--- config.mk ---
export PLATFORM = asap7
export DESIGN_NAME = mux_nto1_stream
export DESIGN_NICKNAME = d
export VERILOG_FILES = /design/src/rtl/mux_pkg.sv /design/src/rtl/rr_pick_n.sv /design/src/rtl/mux_nto1_stream.sv
export SDC_FILE = /design/constraint.sdc
export NUM_CORES = 1
export LEC_CHECK = 0
export BUFFER_PORTS_ARGS = -buffer_cell BUFx2_ASAP7_75t_R
export CAP_MARGIN = 10
export CORE_MARGIN = 1
export CORE_UTILIZATION = 40
export CORNER = TC
export CTS_BUF_LIST = BUFx8_ASAP7_75t_R
export DETAILED_ROUTE_END_ITERATION = 10
export PLACE_DENSITY = 0.68
export SLEW_MARGIN = 15
export SYNTH_ARGS = -nofsm -noshare
export SYNTH_HDL_FRONTEND = slang
export SYNTH_SLANG_ARGS = --single-unit
--- constraint.sdc ---
# times in ps, capacitances in fF
create_clock -name clk_in -period 370 [get_ports clk_in]
set_input_delay 74 -clock clk_in [delete_from_list [all_inputs] [get_ports clk_in]]
set_output_delay 74 -clock clk_in [all_outputs]
set_load 5 [all_outputs]
--- src/rtl/mux_pkg.sv ---
// mux_pkg: FSM state type and a width helper shared by the stream mux blocks
package mux_pkg;

    typedef enum logic {ST_IDLE, ST_LOCKED} state_t;

    function automatic int clog2(input int v);
        int r = 1;
        while ((1 << r) < v) r++;
        return r;
    endfunction

endpackage

--- src/rtl/rr_pick_n.sv ---
// rr_pick_n: combinational rotate-priority finder, first request after ptr wins
module rr_pick_n
    import mux_pkg::*;
#(
    parameter  int N_CH  = 4,
    localparam int SEL_W = clog2(N_CH)
) (
    input  logic [N_CH-1:0]  req,
    input  logic [SEL_W-1:0] ptr,
    output logic [SEL_W-1:0] gnt_idx,
    output logic             gnt_vld
);

    // Scan from the farthest slot inward so the nearest request after ptr overwrites
    always_comb begin
        gnt_idx = '0;
        gnt_vld = 1'b0;
        for (int i = N_CH; i >= 1; i--)
            if (req[(int'(ptr) + i) % N_CH]) begin
                gnt_idx = SEL_W'((int'(ptr) + i) % N_CH);
                gnt_vld = 1'b1;
            end
    end

endmodule

--- src/rtl/mux_nto1_stream.sv ---
// mux_nto1_stream: N-channel valid/ready stream mux with fixed/round-robin select and packet locking
module mux_nto1_stream
    import mux_pkg::*;
#(
    parameter  int N_CH  = 4,
    parameter  int W     = 8,
    localparam int SEL_W = clog2(N_CH)
) (
    input  logic                clk_in,
    input  logic                rst_in,
    input  logic [N_CH*W-1:0]   d_in,
    input  logic [N_CH-1:0]     valid_in,
    input  logic [N_CH-1:0]     last_in,
    output logic [N_CH-1:0]     ready_out,
    input  logic [SEL_W-1:0]    sel_in,
    input  logic                rr_en_in,
    output logic [W-1:0]        y_out,
    output logic                last_out,
    output logic [SEL_W-1:0]    ch_out,
    output logic                valid_out,
    input  logic                ready_in
);

    state_t           state;
    logic [SEL_W-1:0] ptr;
    logic [SEL_W-1:0] lock_ch;
    logic [SEL_W-1:0] pick_idx;
    logic             pick_vld;
    logic [SEL_W-1:0] cand;
    logic             cand_vld;
    logic             load;
    logic             xfer;

    rr_pick_n #(.N_CH(N_CH)) u_pick (
        .req     (valid_in),
        .ptr     (ptr),
        .gnt_idx (pick_idx),
        .gnt_vld (pick_vld)
    );

    // A locked packet owns the mux regardless of sel_in/rr_en_in until its last beat
    always_comb begin
        load      = !valid_out || ready_in;
        cand      = (state == ST_LOCKED) ? lock_ch : rr_en_in ? pick_idx : sel_in;
        cand_vld  = (state == ST_LOCKED) ? 1'b1 : rr_en_in ? pick_vld : (int'(sel_in) < N_CH);
        ready_out = (load && cand_vld) ? N_CH'(1) << cand : '0;
        xfer      = |(ready_out & valid_in);
    end

    always_ff @(posedge clk_in) begin
        if (rst_in) begin
            state     <= ST_IDLE;
            ptr       <= SEL_W'(N_CH - 1);
            lock_ch   <= '0;
            valid_out <= 1'b0;
            y_out     <= '0;
            last_out  <= 1'b0;
            ch_out    <= '0;
        end else if (xfer) begin
            valid_out <= 1'b1;
            y_out     <= d_in[int'(cand)*W +: W];
            last_out  <= last_in[cand];
            ch_out    <= cand;
            if (state == ST_IDLE && rr_en_in)
                ptr <= cand;
            if (state == ST_IDLE && !last_in[cand]) begin
                state   <= ST_LOCKED;
                lock_ch <= cand;
            end else if (state == ST_LOCKED && last_in[cand])
                state <= ST_IDLE;
        end else if (ready_in)
            valid_out <= 1'b0;
    end

endmodule

### Word-level counts from Yosys, hierarchy flattened

Index checks and enable logic that the tools add are counted.

| storage, ports and cells | value |
|---|---|
| bits in registers | 17 |
| output and inout bits | 16 |
| bits of input ports | 46 |
| logic and storage cells | 72 |

| operators by class | value |
|---|---|
| $add $sub $neg | 4 |
| shifts and indexed selects | 2 |
| bitwise operators | 6 |
| $lt $le $gt $ge | 5 |
| multiplexer cells | 31 |
| reduce and logical (&&, ||, !) cells | 17 |

Operators by type and width:

| kind | number |
|---|---|
| $shiftx A32 B6 Y8 | 1 |
| $mux W1 | 19 |
| $lt A3 B4 Y1 const B | 4 |
| $mux W2 | 6 |
| $bmux W1 S2 | 5 |
| $reduce_or A2 Y1 | 4 |
| $reduce_and A2 Y1 | 3 |
| $add A2 B1 Y2 const B | 2 |
| $add A2 B2 Y2 const B | 2 |
| $and A1 B1 Y1 const A | 4 |
| $and A4 B4 Y4 | 1 |
| $logic_and A1 B1 Y1 | 4 |
| $mux W4 | 1 |
| $reduce_bool A2 Y1 | 2 |
| $reduce_or A4 Y1 | 1 |
| $shl A1 B2 Y4 const A | 1 |
| $lt A2 B3 Y1 const B | 1 |
| $logic_not A1 Y1 | 2 |
| $logic_or A1 B1 Y1 | 1 |
| $not A1 Y1 | 1 |

### Depth between registers and ports, before layout

Gate-level depths: netlist of the first run.

| depth | value |
|---|---|
| word-level depth | 18 |
| gate-level depth with buffers | 10 |
| depth with buffers taken out | 8 |

### Modules after synthesis

A second synthesis of the first run with hierarchy kept.

| second synthesis, totals | value |
|---|---|
| cells, all modules | 182 |
| area, all modules | 21.666 um^2 |

Modules (own cells, without submodules):

| module | cells each | area each (um^2) | times used | sequential area each (um^2) |
|---|---|---|---|---|
| mux_nto1_stream | 166 | 20.325 | 1 | 4.957 |
| rr_pick_n | 16 | 1.341 | 1 | 0.000 |

### Worst setup path before layout of the first run

OpenSTA, ideal clock, no wires.

| timing | value |
|---|---|
| path type | input port to output port |
| start point | in valid_in[1] |
| end point | out ready_out[0] |
| path buffers | 3 |
| arrival time | 298.3 ps |
| data required time | 296.0 ps |
| setup slack | -2.3 ps |
| stages | 8 |
| cells stage by stage | AND2x2 -> OAI22x1 -> AO221x1 -> BUFx6f -> NAND2x1 -> BUFx2 -> BUFx2 -> AND3x1 |

| between the ends | value |
|---|---|
| longest elaborated chain between the ends | 11 |
| elaborated cells on any way between the ends | 27 |
| those cells by class | shift: 1; mux: 25; reduce/logical: 1 |

RTL lines:

| what | RTL line | source |
|---|---|---|
| start: declaration | mux_nto1_stream.sv:12 | `input logic [N_CH-1:0] valid_in,` |
| $bmux W1 S2 | rr_pick_n.sv:19 | `if (req[(int'(ptr) + i) % N_CH]) begin` |
| $mux W1 (not written as such) (2 in series) | rr_pick_n.sv:19 |  |
| $mux W2 or $mux W1 (tied branches) (4 in series) | rr_pick_n.sv:19 |  |
| $mux W2 or $mux W1 (tied branches) (2 in series) | mux_nto1_stream.sv:44, mux_nto1_stream.sv:45 |  |
| $shl A1 B2 Y4 or $logic_and A1 B1 Y1 (tied branches) | mux_nto1_stream.sv:46 | `ready_out = (load && cand_vld) ? N_CH'(1) << cand : '0;` |
| $mux W4 (*) | mux_nto1_stream.sv:46 |  |
| end: declaration | mux_nto1_stream.sv:14 | `output logic [N_CH-1:0] ready_out,` |

Mark *: on every way between the ends. The rest lies on a longest branch, timed or not. The select of a mux whose other input is x is not followed.

### Worst setup path in the final report of the first run

| timing | value |
|---|---|
| start point | reg ptr[1] |
| end point | out ready_out[2] |

| between the ends | value |
|---|---|
| longest elaborated chain between the ends | 12 |
| elaborated cells on any way between the ends | 31 |
| those cells by class | add/sub: 4; shift: 1; mux: 25; reduce/logical: 1 |

RTL lines:

| what | RTL line | source |
|---|---|---|
| start: declaration | mux_nto1_stream.sv:25 | `logic [SEL_W-1:0] ptr;` |
| start signal: assignment | mux_nto1_stream.sv:53 | `ptr <= SEL_W'(N_CH - 1);` |
| start signal: assignment | mux_nto1_stream.sv:65 | `ptr <= cand;` |
| $add A2 B1 Y2 | rr_pick_n.sv:19, rr_pick_n.sv:20 |  |
| $bmux W1 S2 | rr_pick_n.sv:19 |  |
| $mux W1 (not written as such) (2 in series) | rr_pick_n.sv:19 |  |
| $mux W2 or $mux W1 (tied branches) (4 in series) | rr_pick_n.sv:19 |  |
| $mux W2 or $mux W1 (tied branches) (2 in series) | mux_nto1_stream.sv:44, mux_nto1_stream.sv:45 |  |
| $shl A1 B2 Y4 or $logic_and A1 B1 Y1 (tied branches) | mux_nto1_stream.sv:46 |  |
| $mux W4 (*) | mux_nto1_stream.sv:46 |  |

Marked as above.

==> results.toml, run 1 <==
[sta]
rsz0062_at_grt = "no"
slew_violations = 0
period_share = 0.9844
relSlewSlack = 0.7652
setup_violations = 0
worst_pin_slew_ps = 75.13
setup_ws_ps = 5.777
min_period_ps = 364.2
max_freq_mhz = 2746
finClkSkew_ps = 1.757
hold_viol = 0
setup_tns_ps = 0

[yosys]
yosysUniqueCellTypes = 28
synth_common_cells = "AND3x1 (25), AO21x1 (24), INVx1 (22)"
async_flop_share = 0
ys_warn_count = 1
synth_nets = 233
synth_area_leader_cell = "DFFHQNx1"
synth-seq-area-share = 0.2427
ys_ff_latch = 17
netlist.area_leader.share = 0.2427
netlist_area_um2 = 20.43
syn_avg_cell_area_um2 = 0.1092
synthTopCellsByArea = "DFFHQNx1 (24%), AND3x1 (11%), AO21x1 (10%), AND2x2 (8.1%), OA211x2 (6.9%)"
synth_ff_type = "DFFHQNx1"
netlist_instances = 187
yosysMostFrequentCell = "AND3x1"

[cells_and_area]
area_growth_pct = 35.33
design_area_um2 = 27.64
antenna_cells = 0
nNetsFinal = 304
fillerInstances = 286
final_layout_size_suffix_gt1_frac = 0.5642

[critical_path]
rr_worst_depth = 10
startpoint = "ptr[1]$_SDFFE_PP1P_"
cp_max_fo = 4
critPathKind = "register to primary output"
required_ps = 296
reg2reg_slack_ps = 27
arrival_ps = 290
crit_path_start_kind = "register"
crit_end = "ready_out[2]"
cp-end-kind = "primary output"
reg2reg_from = "ptr[1]$_SDFFE_PP1P_"
rr_endpoint = "lock_ch[0]$_SDFFE_PP0P_"

[place]
pre_cts_ws_ps = 6.158
post_dp_cell_area_um2 = 26.24
hpwl_um = 401.5
gp_congestion = 0.5091
portBuffers = 61

[routing]
first_pass_iters = 3
routed_wirelength_um = 503
route.m4.wl_um = 46
drcViolationCount = 0
via_per_inst = 6.233
detail_route.wl_per_cell_um = 1.628
drtIter0Drc = 58
drt-m2-wl_um = 184
wl_m3_um = 227
vias = 1926
antenna_left = 0

[clocking]
htree_num_levels = 1
cts-root-buf = "BUFx8"
clock_latency_ps = 45
cts_max_path_buffers = 2
clkSinkCount = 17
path_clk_slew_ps = 15
tritoncts = "built"
numCtsBuffers = 3

[global_routing]
track_usage = 0.07428
grt-ovfl-total = 0
first_global_vias = 1890
grt_pass1_wl_um = 804
grt_max_degree = 18

[die]
num_io_pins = 62
chipHeight_um = 9.146
start_util = 0.4113
core_um2 = 49.66
die_w_um = 9.146
die_area_um2 = 83.65
rows = 26

[power]
p_per_area_nw_per_um2 = 17600
power_leakage_nw = 24.03
vdd_ir_drop_max_mv = 4.503

[run_status]
status = "completed"

[flow_run]
maxCapViolCount = 0

[min_path]
min_path_type = "input port to register"
[metrics by stage]
step	instances	hold WS [ps]	power [mW]	utilization
6_report	309	51.69	0.4865	0.5567
3_5_place_dp	296	57.72	0.4222	0.5285
5_1_grt	309	54.19	0.5029	0.5567
2_1_floorplan	187	55.38	0.3660	-
4_1_cts	307	52.41	0.4830	0.5531
3_3_place_gp	296	57.63	0.4211	0.5285
[worst min-delay path by stage]
stage                                         end  slack, ps                     from  depth (start not counted)
final                       last_out$_SDFFE_PP0P_         52                   rst_in                          2
after global routing        last_out$_SDFFE_PP0P_         54                   rst_in                          2
after CTS                   last_out$_SDFFE_PP0P_         52                   rst_in                          2
after detailed placement  lock_ch[1]$_SDFFE_PP0P_         58  lock_ch[1]$_SDFFE_PP0P_                          1
after global placement    lock_ch[1]$_SDFFE_PP0P_         58  lock_ch[1]$_SDFFE_PP0P_                          1
after floorplan           lock_ch[1]$_SDFFE_PP0P_         55  lock_ch[1]$_SDFFE_PP0P_                          1
[critical path, cell delays in order (launching register included)]
cell,delay [ps]
DFFHQNx1,57
BUFx3,26
AO22x1,26
AO221x2,40
AO21x1,28
BUFx6f,20
AND2x2,20
BUFx2,26
[routing by layer]
metal  part of all wire  vias up  GRT usage
M7                    0        -          0
M6                    0        0          0
M5                0.089        0    0.04755
M4                0.091       43    0.02874
M3                 0.45      128     0.1336
M2                 0.37      962     0.1556
M1                    -      793          -
[state kept, by name (all words and copies together), names as in the netlist]
| register | flops |
|---|---|
| last_out | 1 |
| ptr | 2 |
| ch_out | 2 |
| valid_out | 1 |
| lock_ch | 2 |
| y_out | 8 |
| state | 1 |
[logic make-up after synthesis]
kind of cell / Yosys count / synth area share
AOI/OAI and AO/OA: 62 / 0.3333
buffers and inverters: 36 / 0.1085
DFF: 17 / 0.2427
and+or+nand+nor: 72 / 0.3155
[cells in the final DEF (no fill, tap or decap), types with 11 or more instances in the layout]
master	n
AO21x1	24
OA211x2	12
OA21x2	11
AND3x1	23
INVx1	21
BUFx3	14
OR2x2	11
DFFHQNx1	17
AND2x2	19
BUFx2	61
[layout make-up]
cell class / count / area [um^2] / area share
inverter: 23 / 1.035 / 0.03745
clock buffer: 3 / 0.5249 / 0.01899
multi-input combinational: 134 / 13.30 / 0.4810
timing repair buffer: 79 / 6.255 / 0.2263
clock inverter: 1 / 0.05832 / 0.002110
tap: 52 / 1.516 / 0.05485
sequential: 17 / 4.957 / 0.1793
[what timing repair did]
action | 4_1_cts | 5_1_grt
hold buffers | 0 | 0
gates cloned | 0 | 0
gates resized for setup | 2 | 0
setup endpoints to repair | 3 | 2
setup buffers | 7 | 2
pin swaps | 2 | 0
[power breakdown]
| group | internal, mW | switching, mW |
|---|---|---|
| combinational | 0.175 | 0.167 |
| clock | 0.0283 | 0.0198 |
| sequential | 0.0870 | 0.00949 |
| total | 0.290 | 0.196 |
Power figures use the tool's default switching activity.
==> run 2: changes to the inputs <==
--- a/config.mk
+++ b/config.mk
@@ -5,6 +5,7 @@
 export SDC_FILE = /design/constraint.sdc
 export NUM_CORES = 1
 export LEC_CHECK = 0
+export ABC_CLOCK_PERIOD_IN_PS = 370
 export BUFFER_PORTS_ARGS = -buffer_cell BUFx2_ASAP7_75t_R
 export CAP_MARGIN = 10
 export CORE_MARGIN = 1
@@ -12,7 +13,7 @@
 export CORNER = TC
 export CTS_BUF_LIST = BUFx8_ASAP7_75t_R
 export DETAILED_ROUTE_END_ITERATION = 10
-export PLACE_DENSITY = 0.68
+export PLACE_DENSITY_LB_ADDON = 0.2
 export SLEW_MARGIN = 15
 export SYNTH_ARGS = -nofsm -noshare
 export SYNTH_HDL_FRONTEND = slang
==> run 2 against run 1 <==
Via count is 0.21% higher. Largest power group unchanged. Largest cell class unchanged. Critical path type unchanged. Highest routed layer unchanged. Wire length is 1.6% lower. Non-clock buffer count is 2 higher. Cell count is 0.65% higher.
==> results.toml, run 2 (synthesized netlist as in run 1, its figures left out) <==
[clocking]
ctsHoldBuffers = 0
numCtsBuffers = 3
cts-root-buf = "BUFx8"
tritoncts = "built"
htree_num_levels = 1
path_clk_slew_ps = 14
clock_latency_ps = 44
cts_max_path_buffers = 2
clkSinkCount = 17

[critical_path]
rr_worst_depth = 10
crit_path_start_kind = "register"
worst-path-buf-inv = 3
rr_endpoint = "state$_SDFFE_PP0P_"
cp-end-kind = "primary output"
required_ps = 296
reg2reg_slack_ps = 29
path_delay_family = "buffers and inverters"
arrival_ps = 290
critPathKind = "register to primary output"
crit_chain = "BUFx3 > OA31x2 > AND2x2 > AO21x1 > BUFx6f > AND3x2 > BUFx4f"
crit_path_top_delay_cell = "DFFHQNx1"
critPathMaxStageDelay_ps = 64
reg2reg_from = "state$_SDFFE_PP0P_"
cp_max_fo = 14

[sta]
max_freq_mhz = 2744
finClkSkew_ps = 1.011
hold_viol = 0
min_period_ps = 364.4
slew_violations = 0
worst_pin_slew_ps = 69.87
period_share = 0.9849
setup_violations = 0
setup_ws_ps = 5.575
relSlewSlack = 0.7817

[global_routing]
track_usage = 0.07222
grt_max_degree = 17
grt_pass1_wl_um = 806
grt-ovfl-total = 0
first_global_vias = 1810

[cells_and_area]
top_register = "y_out"
design_area_um2 = 27.96
mostFrequentLayoutCells = "BUFx2 (60), AO21x1 (24), AND3x1 (23), INVx1 (21), AND2x2 (19)"
final_layout_size_suffix_gt1_frac = 0.5637
final_util = 0.5631
antenna_cells = 0
stdcell_count = 311
nNetsFinal = 306
area_growth_pct = 36.90
fillerInstances = 291
layout_commonest_cell = "BUFx2"
largest_reg_flops = 8

[place]
hpwl_um = 394.1
portBuffers = 61
pre_cts_ws_ps = 12.10
dp.cells = 299
gp_congestion = 0.4900
post_dp_cell_area_um2 = 26.62

[power]
vdd_ir_drop_max_mv = 3.992
comb_power_share = 0.705
p_per_area_nw_per_um2 = 17350
pwr-share-clk = 0.096
p_switching_mw = 0.1945
p_seq_frac = 0.199
switching_share = 0.4009
internal-power_mw = 0.2907
power_leakage_nw = 24.68
power_mw = 0.4852

[routing]
detail_route.wl_per_cell_um = 1.592
first_pass_iters = 3
antenna_left = 0
via_per_inst = 6.206
drtIter0Drc = 77
drcViolationCount = 0
routed_wirelength_um = 495
vias = 1930

[min_path]
hold_depth = 2
min_path_type = "input port to register"
holdPathEnd = "last_out$_SDFFE_PP0P_"
worstHoldStart = "rst_in"

[flow_run]
maxCapViolCount = 0

[die]
die_w_um = 9.146
rows = 26
die_area_um2 = 83.65
num_io_pins = 62
core_um2 = 49.66
start_util = 0.4113
chipHeight_um = 9.146

[run_status]
status = "completed"
## run 2: layer usage
metal	vias to the layer above	GRT usage	wire length, um
M1	797	-	-
M2	964	0.1724	201
M3	127	0.1214	207
M4	42	0.01916	46
M5	0	0.04204	39
M6	0	0	0
M7	-	0	0
## run 2: worst max path at each step
stage	start	to	slack, ps	cells past startpoint
floorplan	valid_in[1]	ready_out[0]	2	8
global placement	valid_in[1]	state$_SDFFE_PP0P_	17	10
detailed placement	valid_in[1]	state$_SDFFE_PP0P_	12	10
CTS	ptr[1]$_SDFFE_PP1P_	ready_out[0]	2	7
global route	ptr[1]$_SDFFE_PP1P_	ready_out[0]	-0.08	7
finish	ptr[1]$_SDFFE_PP1P_	ready_out[0]	6	7
## run 2: per-stage QoR
step | hold WS (ps) | TNS [ps]
2_1_floorplan | 55.38 | 0
3_3_place_gp | 58.05 | 0
3_5_place_dp | 59.08 | 0
4_1_cts | 52.60 | 0
5_1_grt | 54.24 | -0.07599
6_report | 52.62 | 0
## run 2: repair_timing
action | CTS | global route
gates resized for setup | 1 | 3
pin swaps | 1 | 1
setup buffers | 5 | 2
cloned | 1 | 0
setup endpoints to repair | 3 | 2
## run 2: power by group through the flow
stage          clock network [mW]  registers (mW)  logic, mW
4_1_cts                    0.0469          0.0963      0.338
3_5_place_dp                    0          0.0993      0.326
5_1_grt                    0.0485          0.0972      0.357
6_report                   0.0468          0.0964      0.342
3_3_place_gp                    0          0.0994      0.325
2_1_floorplan                   0          0.0969      0.269
## run 2: layout make-up
class | count | area, um^2 | area share
flip-flops and latches | 17 | 4.957 | 0.1773
well taps | 52 | 1.516 | 0.05422
repair buffers | 81 | 6.590 | 0.2357
clock inverters | 1 | 0.05832 | 0.002086
multi-input cells | 134 | 13.28 | 0.4750
inverters | 23 | 1.035 | 0.03702
clock buffers | 3 | 0.5249 | 0.01877
==> run 3: changes to the inputs <==
--- a/config.mk
+++ b/config.mk
@@ -14,7 +14,6 @@
 export CTS_BUF_LIST = BUFx8_ASAP7_75t_R
 export DETAILED_ROUTE_END_ITERATION = 10
 export PLACE_DENSITY_LB_ADDON = 0.2
-export SLEW_MARGIN = 15
 export SYNTH_ARGS = -nofsm -noshare
 export SYNTH_HDL_FRONTEND = slang
 export SYNTH_SLANG_ARGS = --single-unit
==> constraint.sdc (replaced) <==
# times in ps, capacitances in fF
create_clock -name clk_in -period 370 [get_ports clk_in]
set_input_delay 92.5 -clock clk_in [delete_from_list [all_inputs] [get_ports clk_in]]
set_output_delay 92.5 -clock clk_in [all_outputs]
set_load 5 [all_outputs]
==> run 3 against run 2 <==
Clock power increased by 0.9%. Critical path type unchanged. Clock skew rose by 1.1 ps. First-iteration DRC count rose by 22%.
==> results.toml, run 3 (synthesized netlist as in run 1, its figures left out) <==
[cells_and_area]
final_layout_size_suffix_gt1_frac = 0.5911
antenna_cells = 0
layout_commonest_cell = "BUFx2"
top_register = "y_out"
stdcell_count = 321
fillerInstances = 296
nNetsFinal = 316
largest_reg_flops = 8
mostFrequentLayoutCells = "BUFx2 (56), BUFx3 (30), AO21x1 (23), AND3x1 (22), INVx1 (21)"
area_growth_pct = 42.47

[critical_path]
cp-end-kind = "primary output"
cp_common_cell = "BUFx6f"
arrival_ps = 272
required_ps = 278
crit_chain = "INVx2 > AND2x2 > AO221x1 > BUFx6f > NAND2x2 > AND3x4 > BUFx6f"
cp_max_fo = 3
reg2reg_slack_ps = 10
crit_path_start_kind = "register"
critPathKind = "register to primary output"
critPathMaxStageDelay_ps = 64
crit_path_top_delay_cell = "DFFHQNx1"

[global_routing]
first_global_vias = 1860
grt_pass1_wl_um = 804
grt_max_degree = 17
track_usage = 0.07294
grt-ovfl-total = 0

[routing]
drt-m2-wl_um = 203
detail_route.wl_per_cell_um = 1.526
route.m4.wl_um = 46
routed_wirelength_um = 490
drtIter0Drc = 94
wl_m3_um = 208
antenna_left = 0
via_per_inst = 6.081
vias = 1952
first_pass_iters = 3
drcViolationCount = 0

[sta]
finClkSkew_ps = 2.084
setup_violations = 0
period_share = 0.9844
worst_pin_slew_ps = 69.05
rsz0062_at_grt = "no"
min_period_ps = 364.2
max_freq_mhz = 2745
whs_ps = 57.76
hold_viol = 0
slew_violations = 0
relSlewSlack = 0.7842

[clocking]
htree_num_levels = 1
clkSinkCount = 17
cts-root-buf = "BUFx8"
path_clk_slew_ps = 15
tritoncts = "built"
numCtsBuffers = 3
clock_latency_ps = 45
ctsHoldBuffers = 0
cts_max_path_buffers = 2

[die]
chipHeight_um = 9.146
core_um2 = 49.66
start_util = 0.4113
die_area_um2 = 83.65
die_w_um = 9.146
rows = 26
num_io_pins = 62

[flow_run]
maxCapViolCount = 0

[place]
gp_congestion = 0.5229
hpwl_um = 403.1
portBuffers = 61
dp.cells = 310

[min_path]
min_path_type = "register to register"

[power]
p_per_area_nw_per_um2 = 17480
vdd_ir_drop_max_mv = 3.370
power_leakage_nw = 26.06

[run_status]
status = "completed"
run 3: cell types whose count changed in the layout (fill, tap and decap cells not counted), sizes merged:
cell / delta
BUF: +10
run 3: final timing paths:
kind / start / endpoint / depth (start not counted)
worst max-delay path: ptr[1]$_SDFFE_PP1P_ / ready_out[1] / 7
worst min register to register: lock_ch[1]$_SDFFE_PP0P_ / lock_ch[1]$_SDFFE_PP0P_ / 1
worst max register to register: ptr[0]$_SDFFE_PP1P_ / y_out[4]$_SDFFE_PP0P_ / 11
worst min-delay path: lock_ch[1]$_SDFFE_PP0P_ / lock_ch[1]$_SDFFE_PP0P_ / 1
run 3: worst max-delay path: cells and delay by family (launching register included):
| family | cells | cell delay, ps |
|---|---|---|
| AO/OA/AOI/OAI | 1 | 39 |
| buffers and inverters | 3 | 57 |
| flip-flops | 1 | 64 |
| AND/OR/NAND/NOR | 3 | 65 |
run 3: cell type report:
| class | instances | area (um^2) | area share |
|---|---|---|---|
| Inverter | 23 | 1.035 | 0.03557 |
| Tap cell | 52 | 1.516 | 0.05210 |
| Multi-Input combinational cell | 134 | 13.57 | 0.4664 |
| Sequential cell | 17 | 4.957 | 0.1703 |
| Clock buffer | 3 | 0.5249 | 0.01804 |
| Timing Repair Buffer | 91 | 7.436 | 0.2555 |
| Clock inverter | 1 | 0.05832 | 0.002004 |
run 3: power by group:
group / internal (mW) / switching, mW / leakage (nW)
Combinational: 0.194 / 0.172 / 21.5
Sequential: 0.0870 / 0.00854 / 3.82
Clock: 0.0283 / 0.0190 / 0.767
Total: 0.309 / 0.199 / 26.1
run 3: repair_timing:
action / CTS / global route
endpoints found under the setup margin: 4 / 4
cloned: 0 / 0
setup buffers: 6 / 1
resized for setup: 5 / 7
pin swaps: 3 / 4
run 3: routing by layer:
metal / global-route usage / part of all wire / vias to the layer above
M2: 0.1699 / 0.41 / 984
M3: 0.1262 / 0.42 / 113
M5: 0.03604 / 0.065 / 0
M1: - / - / 817
M4: 0.02586 / 0.094 / 38
M6: 0 / 0 / 0
M7: 0 / 0 / -
run 3: stage by stage:
step	utilization	worst slack, ps	total power, mW	instance area, um^2	setup TNS, ps
floorplan	-	3.397	0.3750	20.83	0
global placement	0.5573	-10.71	0.4423	27.67	-108.9
detailed placement	0.5573	-17.16	0.4430	27.67	-155.7
CTS	0.5813	2.909	0.5029	28.87	0
global route	0.5860	0.05176	0.5278	29.10	0
finish	0.5860	5.762	0.5087	29.10	0
